## src/rtl/grid_stream_reader_pkg.sv

```systemverilog
// Shared constants and beat tag layout for the grid stream reader.
// A 50x50 grid (2500 words) needs a 13-bit byte address; the 12-bit
// default suits grids of up to 2048 words.
package grid_stream_reader_pkg;

  localparam int DATA_WIDTH_DEF    = 16;
  localparam int ADDRESS_WIDTH_DEF = 12;
  localparam int DEPTH             = 2048;
  localparam int GRID_W_DEF        = 50;
  localparam int GRID_H_DEF        = 50;
  localparam int ROW_COL_WIDTH     = 6;

  typedef logic [ROW_COL_WIDTH-1:0] rc_t;

  // Per-beat sideband carried through the output FIFO alongside the data word
  typedef struct packed {
    rc_t  row;
    rc_t  col;
    logic last;
`ifdef GRID_READER_HALO_EN
    logic halo;
`endif
  } beat_tag_t;

  localparam logic [1:0] ST_IDLE  = 2'd0;
  localparam logic [1:0] ST_ISSUE = 2'd1;
  localparam logic [1:0] ST_DRAIN = 2'd2;
  localparam logic [1:0] ST_DONE  = 2'd3;

endpackage

```

## src/rtl/grid_stream_reader_fifo.sv

```systemverilog
// Purpose: 2-entry synchronous FIFO with push/pop/count, generic width.
// Latency: a pushed word is visible on pop_data the cycle after the push.
// Backpressure: push while full is dropped unless a pop happens in the same cycle.
module stream_fifo2 #(
  parameter int WIDTH = 8
) (
  input  logic             clk,
  input  logic             rst,
  input  logic             push,
  input  logic [WIDTH-1:0] push_data,
  input  logic             pop,
  output logic [WIDTH-1:0] pop_data,
  output logic [1:0]       count,
  output logic             empty
);

  logic [WIDTH-1:0] mem_q [2];
  logic             wr_ptr_q;
  logic             rd_ptr_q;
  logic [1:0]       count_q;
  logic             do_push;
  logic             do_pop;

  assign do_pop   = pop && (count_q != 2'd0);
  assign do_push  = push && ((count_q != 2'd2) || do_pop);
  assign pop_data = mem_q[rd_ptr_q];
  assign count    = count_q;
  assign empty    = (count_q == 2'd0);

  // Pointer and occupancy bookkeeping
  always_ff @(posedge clk) begin
    if (rst) begin
      wr_ptr_q <= 1'b0;
      rd_ptr_q <= 1'b0;
      count_q  <= 2'd0;
    end else begin
      if (do_push) wr_ptr_q <= ~wr_ptr_q;
      if (do_pop)  rd_ptr_q <= ~rd_ptr_q;
      case ({do_push, do_pop})
        2'b10:   count_q <= count_q + 2'd1;
        2'b01:   count_q <= count_q - 2'd1;
        default: count_q <= count_q;
      endcase
    end
  end

  // Storage needs no reset; count gates visibility
  always_ff @(posedge clk) begin
    if (do_push) mem_q[wr_ptr_q] <= push_data;
  end

endmodule

```

## src/rtl/grid_stream_reader.sv

```systemverilog
// Purpose: sweeps a GRID_H x GRID_W region of the grid RAM row-major and streams it out tagged.
// Latency: first out_valid 2 cycles after start is accepted; 1 beat/cycle with out_ready high.
// Backpressure: reads throttle so issued-but-unpopped words never exceed the 2-entry FIFO.
// Optional GRID_READER_HALO_EN adds out_halo, flagging beats on the region border.
module grid_stream_reader
  import grid_stream_reader_pkg::*;
#(
  parameter int DATA_WIDTH    = DATA_WIDTH_DEF,
  parameter int ADDRESS_WIDTH = ADDRESS_WIDTH_DEF,
  parameter int GRID_W        = GRID_W_DEF,
  parameter int GRID_H        = GRID_H_DEF
) (
  input  logic                     clk,
  input  logic                     rst,
  input  logic                     start,
  input  logic [ADDRESS_WIDTH-1:0] base_index,
  output logic                     busy,
  output logic                     done,
  output logic [ADDRESS_WIDTH-1:0] mem_addr,
  output logic                     mem_write_en,
  input  logic [DATA_WIDTH-1:0]    mem_data_in,
  output logic                     out_valid,
  input  logic                     out_ready,
  output logic [DATA_WIDTH-1:0]    out_data,
  output logic [ROW_COL_WIDTH-1:0] out_row,
  output logic [ROW_COL_WIDTH-1:0] out_col,
`ifdef GRID_READER_HALO_EN
  output logic                     out_halo,
`endif
  output logic                     out_last
);

  localparam int  TAG_W    = $bits(beat_tag_t);
  localparam int  FIFO_W   = DATA_WIDTH + TAG_W;
  localparam rc_t LAST_ROW = rc_t'(GRID_H - 1);
  localparam rc_t LAST_COL = rc_t'(GRID_W - 1);
  localparam rc_t RC_ONE   = rc_t'(1);
  localparam logic [ADDRESS_WIDTH-1:0] IDX_ONE = ADDRESS_WIDTH'(1);

  logic [1:0]               state_q;
  logic [ADDRESS_WIDTH-1:0] idx_q;
  rc_t                      row_q;
  rc_t                      col_q;
  logic                     inflight_q;
  beat_tag_t                tag_q;
  beat_tag_t                issue_tag;
  beat_tag_t                out_tag;
  logic [1:0]               fifo_count;
  logic                     fifo_empty;
  logic [FIFO_W-1:0]        fifo_out;
  logic [2:0]               occ;
  logic                     pop;
  logic                     issue;
  logic                     at_last;
  logic                     drain_done;
  logic [ADDRESS_WIDTH:0]   addr_wide;
  logic                     unused_addr_msb;

  // Occupancy counts words already in the FIFO plus the read whose data lands next cycle
  assign pop        = out_valid && out_ready;
  assign occ        = {1'b0, fifo_count} + {2'b00, inflight_q};
  assign issue      = (state_q == ST_ISSUE) && ((occ < 3'd2) || ((occ == 3'd2) && pop));
  assign at_last    = (row_q == LAST_ROW) && (col_q == LAST_COL);
  assign drain_done = !inflight_q && (fifo_empty || ((fifo_count == 2'd1) && pop));

  assign addr_wide       = {idx_q, 1'b0};
  assign mem_addr        = addr_wide[ADDRESS_WIDTH-1:0];
  assign unused_addr_msb = addr_wide[ADDRESS_WIDTH];
  assign mem_write_en    = 1'b0;

  assign busy      = (state_q == ST_ISSUE) || (state_q == ST_DRAIN);
  assign done      = (state_q == ST_DONE);
  assign out_valid = !fifo_empty;
  assign out_data  = fifo_out[FIFO_W-1 -: DATA_WIDTH];
  assign out_tag   = fifo_out[TAG_W-1:0];
  assign out_row   = out_tag.row;
  assign out_col   = out_tag.col;
  assign out_last  = out_tag.last;
`ifdef GRID_READER_HALO_EN
  assign out_halo  = out_tag.halo;
`endif

  // Tags describing the read being issued this cycle
  always_comb begin
    issue_tag      = '0;
    issue_tag.row  = row_q;
    issue_tag.col  = col_q;
    issue_tag.last = at_last;
`ifdef GRID_READER_HALO_EN
    issue_tag.halo = (row_q == '0) || (row_q == LAST_ROW) || (col_q == '0) || (col_q == LAST_COL);
`endif
  end

  // Sweep FSM: running word index plus row/column counters, in-flight tag latch
  always_ff @(posedge clk) begin
    if (rst) begin
      state_q    <= ST_IDLE;
      idx_q      <= '0;
      row_q      <= '0;
      col_q      <= '0;
      inflight_q <= 1'b0;
      tag_q      <= '0;
    end else begin
      inflight_q <= issue;
      if (issue) tag_q <= issue_tag;
      case (state_q)
        ST_IDLE: begin
          if (start) begin
            idx_q   <= base_index;
            row_q   <= '0;
            col_q   <= '0;
            state_q <= ST_ISSUE;
          end
        end
        ST_ISSUE: begin
          if (issue) begin
            idx_q <= idx_q + IDX_ONE;
            if (col_q == LAST_COL) begin
              col_q <= '0;
              row_q <= row_q + RC_ONE;
            end else begin
              col_q <= col_q + RC_ONE;
            end
            if (at_last) state_q <= ST_DRAIN;
          end
        end
        ST_DRAIN: begin
          if (drain_done) state_q <= ST_DONE;
        end
        default: state_q <= ST_IDLE;
      endcase
    end
  end

  stream_fifo2 #(.WIDTH(FIFO_W)) u_fifo (
    .clk       (clk),
    .rst       (rst),
    .push      (inflight_q),
    .push_data ({mem_data_in, tag_q}),
    .pop       (pop),
    .pop_data  (fifo_out),
    .count     (fifo_count),
    .empty     (fifo_empty)
  );

endmodule

```

## config.mk

```make
export PLATFORM = ihp-sg13g2
export DESIGN_NAME = grid_stream_reader
export DESIGN_NICKNAME = d
export VERILOG_FILES = /design/src/rtl/grid_stream_reader_pkg.sv /design/src/rtl/grid_stream_reader_fifo.sv /design/src/rtl/grid_stream_reader.sv
export SDC_FILE = /design/constraint.sdc
export NUM_CORES = 1
export LEC_CHECK = 0
export ABC_CLOCK_PERIOD_IN_PS = 1540
export BUFFER_PORTS_ARGS = -buffer_cell sg13g2_buf_2
export CAP_MARGIN = 20
export CORE_ASPECT_RATIO = 0.8
export CORE_UTILIZATION = 40
export CTS_CLUSTER_SIZE = 8
export DETAILED_ROUTE_END_ITERATION = 10
export GPL_TIMING_DRIVEN = 0
export PLACE_DENSITY_LB_ADDON = 0.2
export REMOVE_ABC_BUFFERS = 1
export SLEW_MARGIN = 20
export SYNTH_ARGS = -nofsm -noshare
export SYNTH_HDL_FRONTEND = slang
export SYNTH_SLANG_ARGS = --single-unit
```

## constraint.sdc

```tcl
create_clock -name clk -period 1.54 [get_ports clk]
set_input_delay 0.077 -clock clk [delete_from_list [all_inputs] [get_ports clk]]
set_output_delay 0.077 -clock clk [all_outputs]
set_load 0.01 [all_outputs]
```

==> impl_results.md, run 1 <==
- I/O pin count: 77
- Max VDD drop: 8962 µV
- Vias in the first global route: 3981
- Metal3 WL: 6.956 mm
- Worst Min Path Start: base_index[8]
- Mapped cell area: 9083 µm²
- Die area: 34550 µm²
- Site row count: 35
- Reg2reg start: state_q[0]
- CTS tree: built
- Rel. slew slack: 84.96%
- PD cells: 614.6 nW/µm²
- Mapped Cells: 457
- Routed Antenna Nets: 0
- Busiest grt layer: Metal2
- CP startpoint kind: register
- Cell variety after synth: 35
- Max cap viols: 0
- Worst R2R Path Depth: 10
- WHS Endpoint: idx_q[8]
- Later-pin clock latency in the skew report: 300 ps
- First-pass GRT wire length: 26.12 mm
- GRT Metal4 Usage: 0%
- Synth cell count leaders: 102 x dfrbpq_1, 87 x mux2_1, 48 x nand2_1
- WS Path Type: register to register
- Setup violation total in the final timing report: 0
- Leakage dissipation: 0.7388 µW
- Die height: 169.8 µm
- Final setup TNS: 0 ps
- Worst-path clk slew: 30 ps
- Port buffer count: 73
- Clock tree root driver cell: buf_8
- Routed WL: 16.46 mm
- Slew @ Worst Pin: 377.2 ps
- Max Root-Sink Buffers: 2
- Hold Path Class: input pin to register
- First-pass DRT Iterations: 4
- CP Max Fanout: 8
- Via/cell ratio: 5.475
- Area growth syn-to-layout: 26.91%
- Diode count: 0
- Top FF cell, synth: dfrbpq_1
- Final Max Slew Viols: 0
- H-tree levels: 4
- Iter 0 DRT Violations: 119
- Initial Util: 40.87%
- RD Place Congestion: 0.4700
- WHS: 20.19 ps
- CP Capture Type: register
- Largest net degree at the start of global routing: 17
- Top-count cell post-synth: dfrbpq_1
- Crit path DAT: 1600 ps
- Overflow after GRT: 0
- Seq/Total Area, Yosys: 55.01%
- Mean Syn Cell Area: 19.88 µm²
- Violated checks: fanout limit
- Metal2 WL: 9.244 mm
- Final Cycle Share: 92.68%
- Gr usage total: 6.574%
- Crit path time final: 1427 ps
- Initial antenna violation count: 0
- Flops & latches, synth: 102
- Clock Skew: 5.132 ps
- Metal4 wire len: 256 µm
- Final-report hold violation count: 0
- Yosys warnings: 1
- Max-fanout violation count: 1
- Fmax: 0.7006 GHz
- Status: complete, but fails checks
- Via count: 3723
- GRT Metal2 Usage: 16.70%
- Worst r2r dst: col_q[2]
- RSZ-0062 raised after global routing: no
- Share of cells above drive strength 1: 16.32%
- WL per Instance: 24.21 µm
- Worst hold stages: 3
- Critical path required time: 1710 ps
- Top cells by area, synth: dfrbpq_1 55%, mux2_1 17%, nand2_1 3.8%, a21oi_1 2.8%, o21ai_1 2.4%
- Area share of the largest cell type after synthesis: 55.01%
- Metal3 usage: 10.36%
- Horiz. Die Dim: 203.5 µm
- Tap cell count: 0
- Post-synth top area cell: dfrbpq_1
- # clock sinks: 102
- R2r setup slk: 110 ps
- Residual DRC: 0
- Final layout net count: 704
- Post-DP HPWL: 12.60 mm
- Core area: 22230 µm²
- TritonCTS buffer count: 17
-- kinds of logic (layout without fill, tap and decap cells) --
logic type,count (synthesis),after routing,synth area share [%]
mux,87,87,17.38
xor+xnor,9,9,1.438
compound gates,63,63,6.871
flops,102,102,55.01
other cells,2,104,0.1598
buf+inv,43,164,4.614
simple gates,151,151,14.52
-- critical path: stages (launching register included) --
cell,delay [ps]
dfrbpq_1,210
buf_8,100
buf_8,80
inv_4,30
buf_2,110
a221oi_1,230
buf_2,150
buf_1,100
nand4_1,130
xor2_1,120
nor2_1,50
-- placed cells by master (no fill, tap or decap), types with 3 or more instances in the layout --
cell type	n
and3_1	4
dfrbpq_1	102
nand2_1	48
buf_1	23
dlygate4sd3_1	16
a21oi_1	28
nand3_1	13
nor2_1	23
buf_16	16
and2_1	12
or2_1	3
buf_8	3
tiehi	102
mux2_1	87
nor2b_1	5
xor2_1	5
o21ai_1	24
nor3_1	11
nor4_1	3
nand2b_1	13
nand4_1	7
inv_1	18
xnor2_1	4
a221oi_1	7
buf_2	87
or3_1	3
-- how the worst max path moves through the flow --
stage / startpoint / to / slack [ps]
6_report: state_q[0] / col_q[2] / 110
5_1_grt: state_q[0] / col_q[2] / 3
4_1_cts: u_fifo.count[0] / u_fifo.mem_q[0][3] / 5
3_5_place_dp: state_q[0] / idx_q[5] / -360
3_3_place_gp: u_fifo.count[1] / u_fifo.mem_q[1][1] / -870
2_1_floorplan: u_fifo.count[1] / u_fifo.mem_q[0][0] / -180
-- where the power goes --
part           switching, µW  internal (µW)
sequential               106           3960
combinational            280            368
clock                    792           1570
-- state kept, by name (all words and copies together), names as in the netlist, named ones only --
register and count:
col_q 6, u_fifo.wr_ptr_q 1, tag_q 13, idx_q 11, u_fifo.count 2, u_fifo.mem_q 58, state_q 2, u_fifo.rd_ptr_q 1
inflight_q 1, row_q 6
-- layout make-up --
class | instances | area [µm²]
Timing Repair Buffer | 128 | 1265
Clock buffer | 17 | 749.3
Tie cell | 104 | 754.8
Fill cell | 1241 | 10700
Clock inverter | 10 | 54.43
Sequential cell | 102 | 4997
Multi-Input combinational cell | 310 | 3652
Inverter | 9 | 54.43
-- metrics by stage --
step	cells	total power (µW)	setup WS, ps	utilization, %	area [µm²]
2_1_floorplan	525	4464	-183.9	-	9458
3_3_place_gp	598	4694	-872.8	45.53	10120
3_5_place_dp	634	4723	-364.5	46.71	10380
4_1_cts	679	7139	5.226	51.67	11490
5_1_grt	680	7315	3.042	51.86	11530
6_report	680	7084	112.7	51.86	11530
-- repair_timing --
action                                  in CTS  in global routing
setup buffers                                2                  1
endpoints found under the setup margin      55                 38
hold endpoints to repair                    32                  0
pin swaps                                    1                  1
gates resized for setup                     10                  9
hold buffers                                16                  0
-- layer usage --
layer	vias to the layer above	share of wire (%)
Metal1	2005	-
Metal2	1655	56
Metal3	61	42
Metal4	2	1.6
Metal5	-	0.043
Note: power is estimated with default switching activity, not from simulation.
==> run 2: changes to the inputs <==
GPL_TIMING_DRIVEN = 1   (was 0)
PLACE_DENSITY_LB_ADDON = 0.25   (was 0.2)
==> run 2 against run 1 <==
Sequential share of layout area grew 0.23 points; critical path depth shrank 4; power shrank 0.32%; clock-buffer cell count is the same; combinational power shrank 3%; fmax grew 9.2%; clock power is essentially flat; via count shrank 2.0%; sequential power is essentially flat; critical endpoint is now tag_q[9]; utilization shrank 0.27 points; the run still ends with fanout limit unresolved; die area is the same; critical path type unchanged; non-clock buffer count shrank 3.
==> impl_results.md, run 2 (synthesis results as in run 1) <==
- Status: complete, but fails checks
- Violated checks: fanout limit
- Die height: 169.8 µm
- Vias in the first global route: 3955
- CP Capture Type: register
- TritonCTS buffer count: 17
- CP max-delay cell: a21o_1
- WL per Instance: 23.16 µm
- Final-report hold violation count: 0
- Max Root-Sink Buffers: 2
- Largest net degree at the start of global routing: 17
- Final Util: 51.59%
- Critical path required time: 1710 ps
- Worst path top cell family by delay: compound AO/OA/AOI/OAI gates
- Later-pin clock latency in the skew report: 300 ps
- Final layout net count: 701
- Via count: 3648
- Initial Util: 40.87%
- Via/cell ratio: 5.388
- Routed WL: 15.68 mm
- Total Power: 7062 µW
- Area growth syn-to-layout: 26.25%
- Initial antenna violation count: 0
- I/O pin count: 77
- Clock Skew: 8.989 ps
- R2r setup slk: 230 ps
- # clock sinks: 102
- Port buffer count: 73
- Resized Gates After CTS: 0
- Die area: 34550 µm²
- Worst-path clk slew: 30 ps
- Critical path buffers and inverters: 1
- CP startpoint kind: register
- Cts hold-fix bufs: 17
- First-pass DRT Iterations: 5
- Rel. slew slack: 86.90%
- Crit path DAT: 1480 ps
- Commonest non-fill, non-tap cells in the layout: 102 x dfrbpq_1, 102 x tiehi, 87 x mux2_1, 79 x buf_2, 48 x nand2_1
- Core area: 22230 µm²
- RSZ-0062 raised after global routing: no
- Hold Path Class: input pin to register
- Top flop regs: u_fifo.mem_q x58, tag_q x13, idx_q x11
- Residual DRC: 0
- First-pass GRT wire length: 25.26 mm
- Max-fanout violation count: 1
- Slew @ Worst Pin: 328.4 ps
- Tap cell count: 0
- Slowest stage delay, CP: 250 ps
- Clock tree root driver cell: buf_8
- Max VDD drop: 6443 µV
- Fillers: 1212
- Max reg flops: 58
- PD cells: 615.9 nW/µm²
- Horiz. Die Dim: 203.5 µm
- Site row count: 35
- Iter 0 DRT Violations: 137
- Fmax: 0.7649 GHz
- Setup violation total in the final timing report: 0
- Setup Buffers After CTS: 0
- Diode count: 0
- Share of cells above drive strength 1: 14.92%
- Routed Antenna Nets: 0
- Post-DP HPWL: 12.17 mm
- RD Place Congestion: 0.4892
- CP Max Fanout: 8
- Crit path time final: 1307 ps
- Max cap viols: 0
- Gr usage total: 6.339%
- CP Cell Sequence: o21ai_1 -> a21o_1 -> nand2_1 -> buf_1 -> nand2_1 -> a21oi_1
- CTS tree: built
- Most used cell, CP: nand2_1
- Final Max Slew Viols: 0
- WS Path Type: register to register
- Overflow after GRT: 0
- Leakage dissipation: 0.7422 µW
- H-tree levels: 4
- Reg with most FFs: u_fifo.mem_q
- Final Cycle Share: 84.90%
-- run 2: area by class of cell --
cell class / count / area [µm²] / area share [%]
inverters: 9 / 54.43 / 0.4747
flip-flops and latches: 102 / 4997 / 43.58
clock inverters: 10 / 54.43 / 0.4747
clock buffers: 17 / 749.3 / 6.535
tie cells: 104 / 754.8 / 6.582
repair buffers: 125 / 1205 / 10.51
multi-input cells: 310 / 3652 / 31.85
-- run 2: layer usage --
layer,global-route usage (%),vias to the layer above,share of wire (%),wire length (µm)
Metal2,16.41,1612,58,9156
Metal5,0,-,0,0
Metal1,-,1994,-,-
Metal4,0,0,0.71,111
Metal3,9.760,42,41,6409
-- run 2: metrics by stage --
step	area, µm²	std cells	hold slack [ps]	worst slack, ps	setup TNS, ps
CTS	11470	677	5.240	176.0	0
finish	11470	677	33.37	232.6	0
global placement	10390	633	273.5	262.6	0
detailed placement	10390	633	277.9	217.4	0
global route	11470	677	34.89	92.31	0
floorplan	9458	525	129.7	-183.9	-10670
-- run 2: worst min-delay path: stages --
cell and delay [ps]:
buf_2 60, o21ai_1 90, a221oi_1 70
-- run 2: worst paths after layout --
| path | startpoint | to | cells after the start |
|---|---|---|---|
| worst max register to register | u_fifo.count[0] | tag_q[9] | 6 |
| worst min-delay path | base_index[5] | idx_q[5] | 3 |
| worst max-delay path | u_fifo.count[0] | tag_q[9] | 6 |
| worst min register to register | tag_q[0] | tag_q[0] | 2 |
-- run 2: power by group --
part           total [µW]  internal (µW)  switching, µW
Sequential           4070           3960            111
Combinational         629            359            270
Clock                2360           1570            783
Total                7060           5900           1160
==> run 3: changes to the inputs <==
ABC_CLOCK_PERIOD_IN_PS = 1290   (was 1540)
clock period = 1.29 ns   (was 1.54 ns; I/O delays follow)
==> run 3 against run 2 <==
The flow still finishes with violations (fanout limit); flip-flop and latch count unchanged; power up 20%; first-iteration DRC count down 10%; design area up 2.4%; clock-buffer cell count unchanged; clock power up 19%; critical path depth down 1; utilization up 1.3 points; global-route usage up 0.11 points; sequential share of layout area down 1.0 points; register-to-register slack worse by 130 ps.
==> impl_results.md, run 3 (synthesis results as in run 1) <==
- Max cap viols: 0
- Register area: 4999 µm²
- Clk network pwr share: 33.1%
- CP startpoint kind: register
- Clock Skew: 7.159 ps
- CP Max Fanout: 8
- Port buffer count: 73
- Max VDD drop: 11420 µV
- Worst-path clk slew: 30 ps
- Site row count: 35
- Via count: 3707
- Iter 0 DRT Violations: 123
- Vias in the first global route: 4092
- First-pass DRT Iterations: 4
- Clock tree root driver cell: buf_8
- Area growth syn-to-layout: 29.32%
- Final Cycle Share: 92.00%
- Max Root-Sink Buffers: 2
- Slew @ Worst Pin: 239.7 ps
- P_sw: 1390 µW
- Later-pin clock latency in the skew report: 300 ps
- Most used cell, CP: buf_2
- Max-fanout violation count: 1
- Initial antenna violation count: 0
- Post-DP HPWL: 12.23 mm
- Sw Ratio: 16.44%
- Crit path DAT: 1120 ps
- Share of cells above drive strength 1: 16.60%
- Hold Path Class: input pin to register
- # clock sinks: 102
- Final-report hold violation count: 0
- Final Util: 52.85%
- Die height: 169.8 µm
- Slowest stage delay, CP: 220 ps
- Routed WL: 15.69 mm
- I/O pin count: 77
- CTS tree: built
- Pint: 7063 µW
- Core area: 22230 µm²
- Metal2 WL: 9.212 mm
- Commonest non-fill, non-tap cells in the layout: 102 x tiehi, 101 x dfrbpq_1, 87 x mux2_1, 81 x buf_2, 47 x nand2_1
- First-pass GRT wire length: 26.06 mm
- Setup violation total in the final timing report: 0
- Metal4 wire len: 192 µm
- Fmax: 0.8426 GHz
- Via/cell ratio: 5.303
- Overflow after GRT: 0
- WHS: 11.24 ps
- Leakage dissipation: 0.7260 µW
- Critical path required time: 1230 ps
- Fillers: 1243
- Crit path time final: 1187 ps
- Largest net degree at the start of global routing: 17
- Residual DRC: 0
- Multi-input gate area: 3658 µm²
- Horiz. Die Dim: 203.5 µm
- Final layout net count: 723
- Post-DP Area: 10630 µm²
- Logic gate share of total power: 9.4%
- H-tree levels: 4
- Metal3 WL: 6.282 mm
- PD cells: 719.7 nW/µm²
- Final Max Slew Viols: 0
- Top flop regs: u_fifo.mem_q x58, tag_q x13, idx_q x11
- WL per Instance: 22.44 µm
- Commonest non-fill, non-tap cell in the layout: tiehi
- Gr usage total: 6.447%
- Initial Util: 40.87%
- Tap cell count: 0
- Violated checks: fanout limit
- Pre-CTS setup slack: 43.24 ps
- CP max-delay cell: dfrbpq_1
- CP Cell Sequence: nand2b_1 -> buf_1 -> buf_2 -> nand2_1 -> buf_2
- Final setup TNS: 0 ps
- RSZ-0062 raised after global routing: no
- TritonCTS buffer count: 17
- Sequential power share: 57.5%
- WS Path Type: register to output port
- Status: complete, but fails checks
- RD Place Congestion: 0.4886
- Rel. slew slack: 90.44%
- Max reg flops: 58
- CP Capture Type: output port
- Reg with most FFs: u_fifo.mem_q
- Routed Antenna Nets: 0
- Diode count: 0
- Final Cell Area: 11750 µm²
- Die area: 34550 µm²
- Final setup margin: 103.2 ps
-- run 3: repair_timing --
item / CTS / global route
hold buffers: 16 / 0
endpoints found under the setup margin: 0 / 10
setup buffers: 0 / 3
resized for setup: 0 / 6
hold endpoints to repair: 32 / 0
-- run 3: power by group through the flow --
| stage | Sequential, µW | Combinational, µW | Clock [µW] |
|---|---|---|---|
| after floorplan | 4870 | 457 | 0 |
| after global placement | 4880 | 744 | 0 |
| after detailed placement | 4900 | 760 | 0 |
| after CTS | 4860 | 797 | 2870 |
| after global routing | 4890 | 881 | 2990 |
| final | 4860 | 794 | 2800 |
-- run 3: final cells by class --
type	instances	share of cell area [%]
timing repair buffer	147	12.57
inverter	9	0.4634
tie	104	6.426
clock inverter	10	0.4634
sequential	102	42.55
clock buffer	17	6.379
multi-input combinational	310	31.14
-- run 3: routing by layer --
metal	GRT usage, %	part of all wire (%)
Metal3	9.661	40
Metal4	0	1.2
Metal5	0	0
Metal2	17.04	59
-- run 3: worst max-delay path, delay by kind of cell, from the launching register on --
family        cells  cell delay [ps]
buf+inv           3              420
flops             1              220
simple gates      2              180
-- run 3: final timing paths --
path	from	to	slack, ps	cells past startpoint
setup / recovery	state_q[1]	busy	100	5
hold / removal	base_index[8]	idx_q[8]	10	3
setup reg to reg	u_fifo.count[1]	u_fifo.mem_q[0][15]	100	6
hold reg to reg	tag_q[7]	tag_q[7]	310	2
-- run 3: per-stage QoR --
| stage | total power [µW] | cells |
|---|---|---|
| 2_1_floorplan | 5329 | 525 |
| 3_3_place_gp | 5626 | 653 |
| 3_5_place_dp | 5663 | 653 |
| 4_1_cts | 8533 | 696 |
| 5_1_grt | 8754 | 699 |
| 6_report | 8453 | 699 |
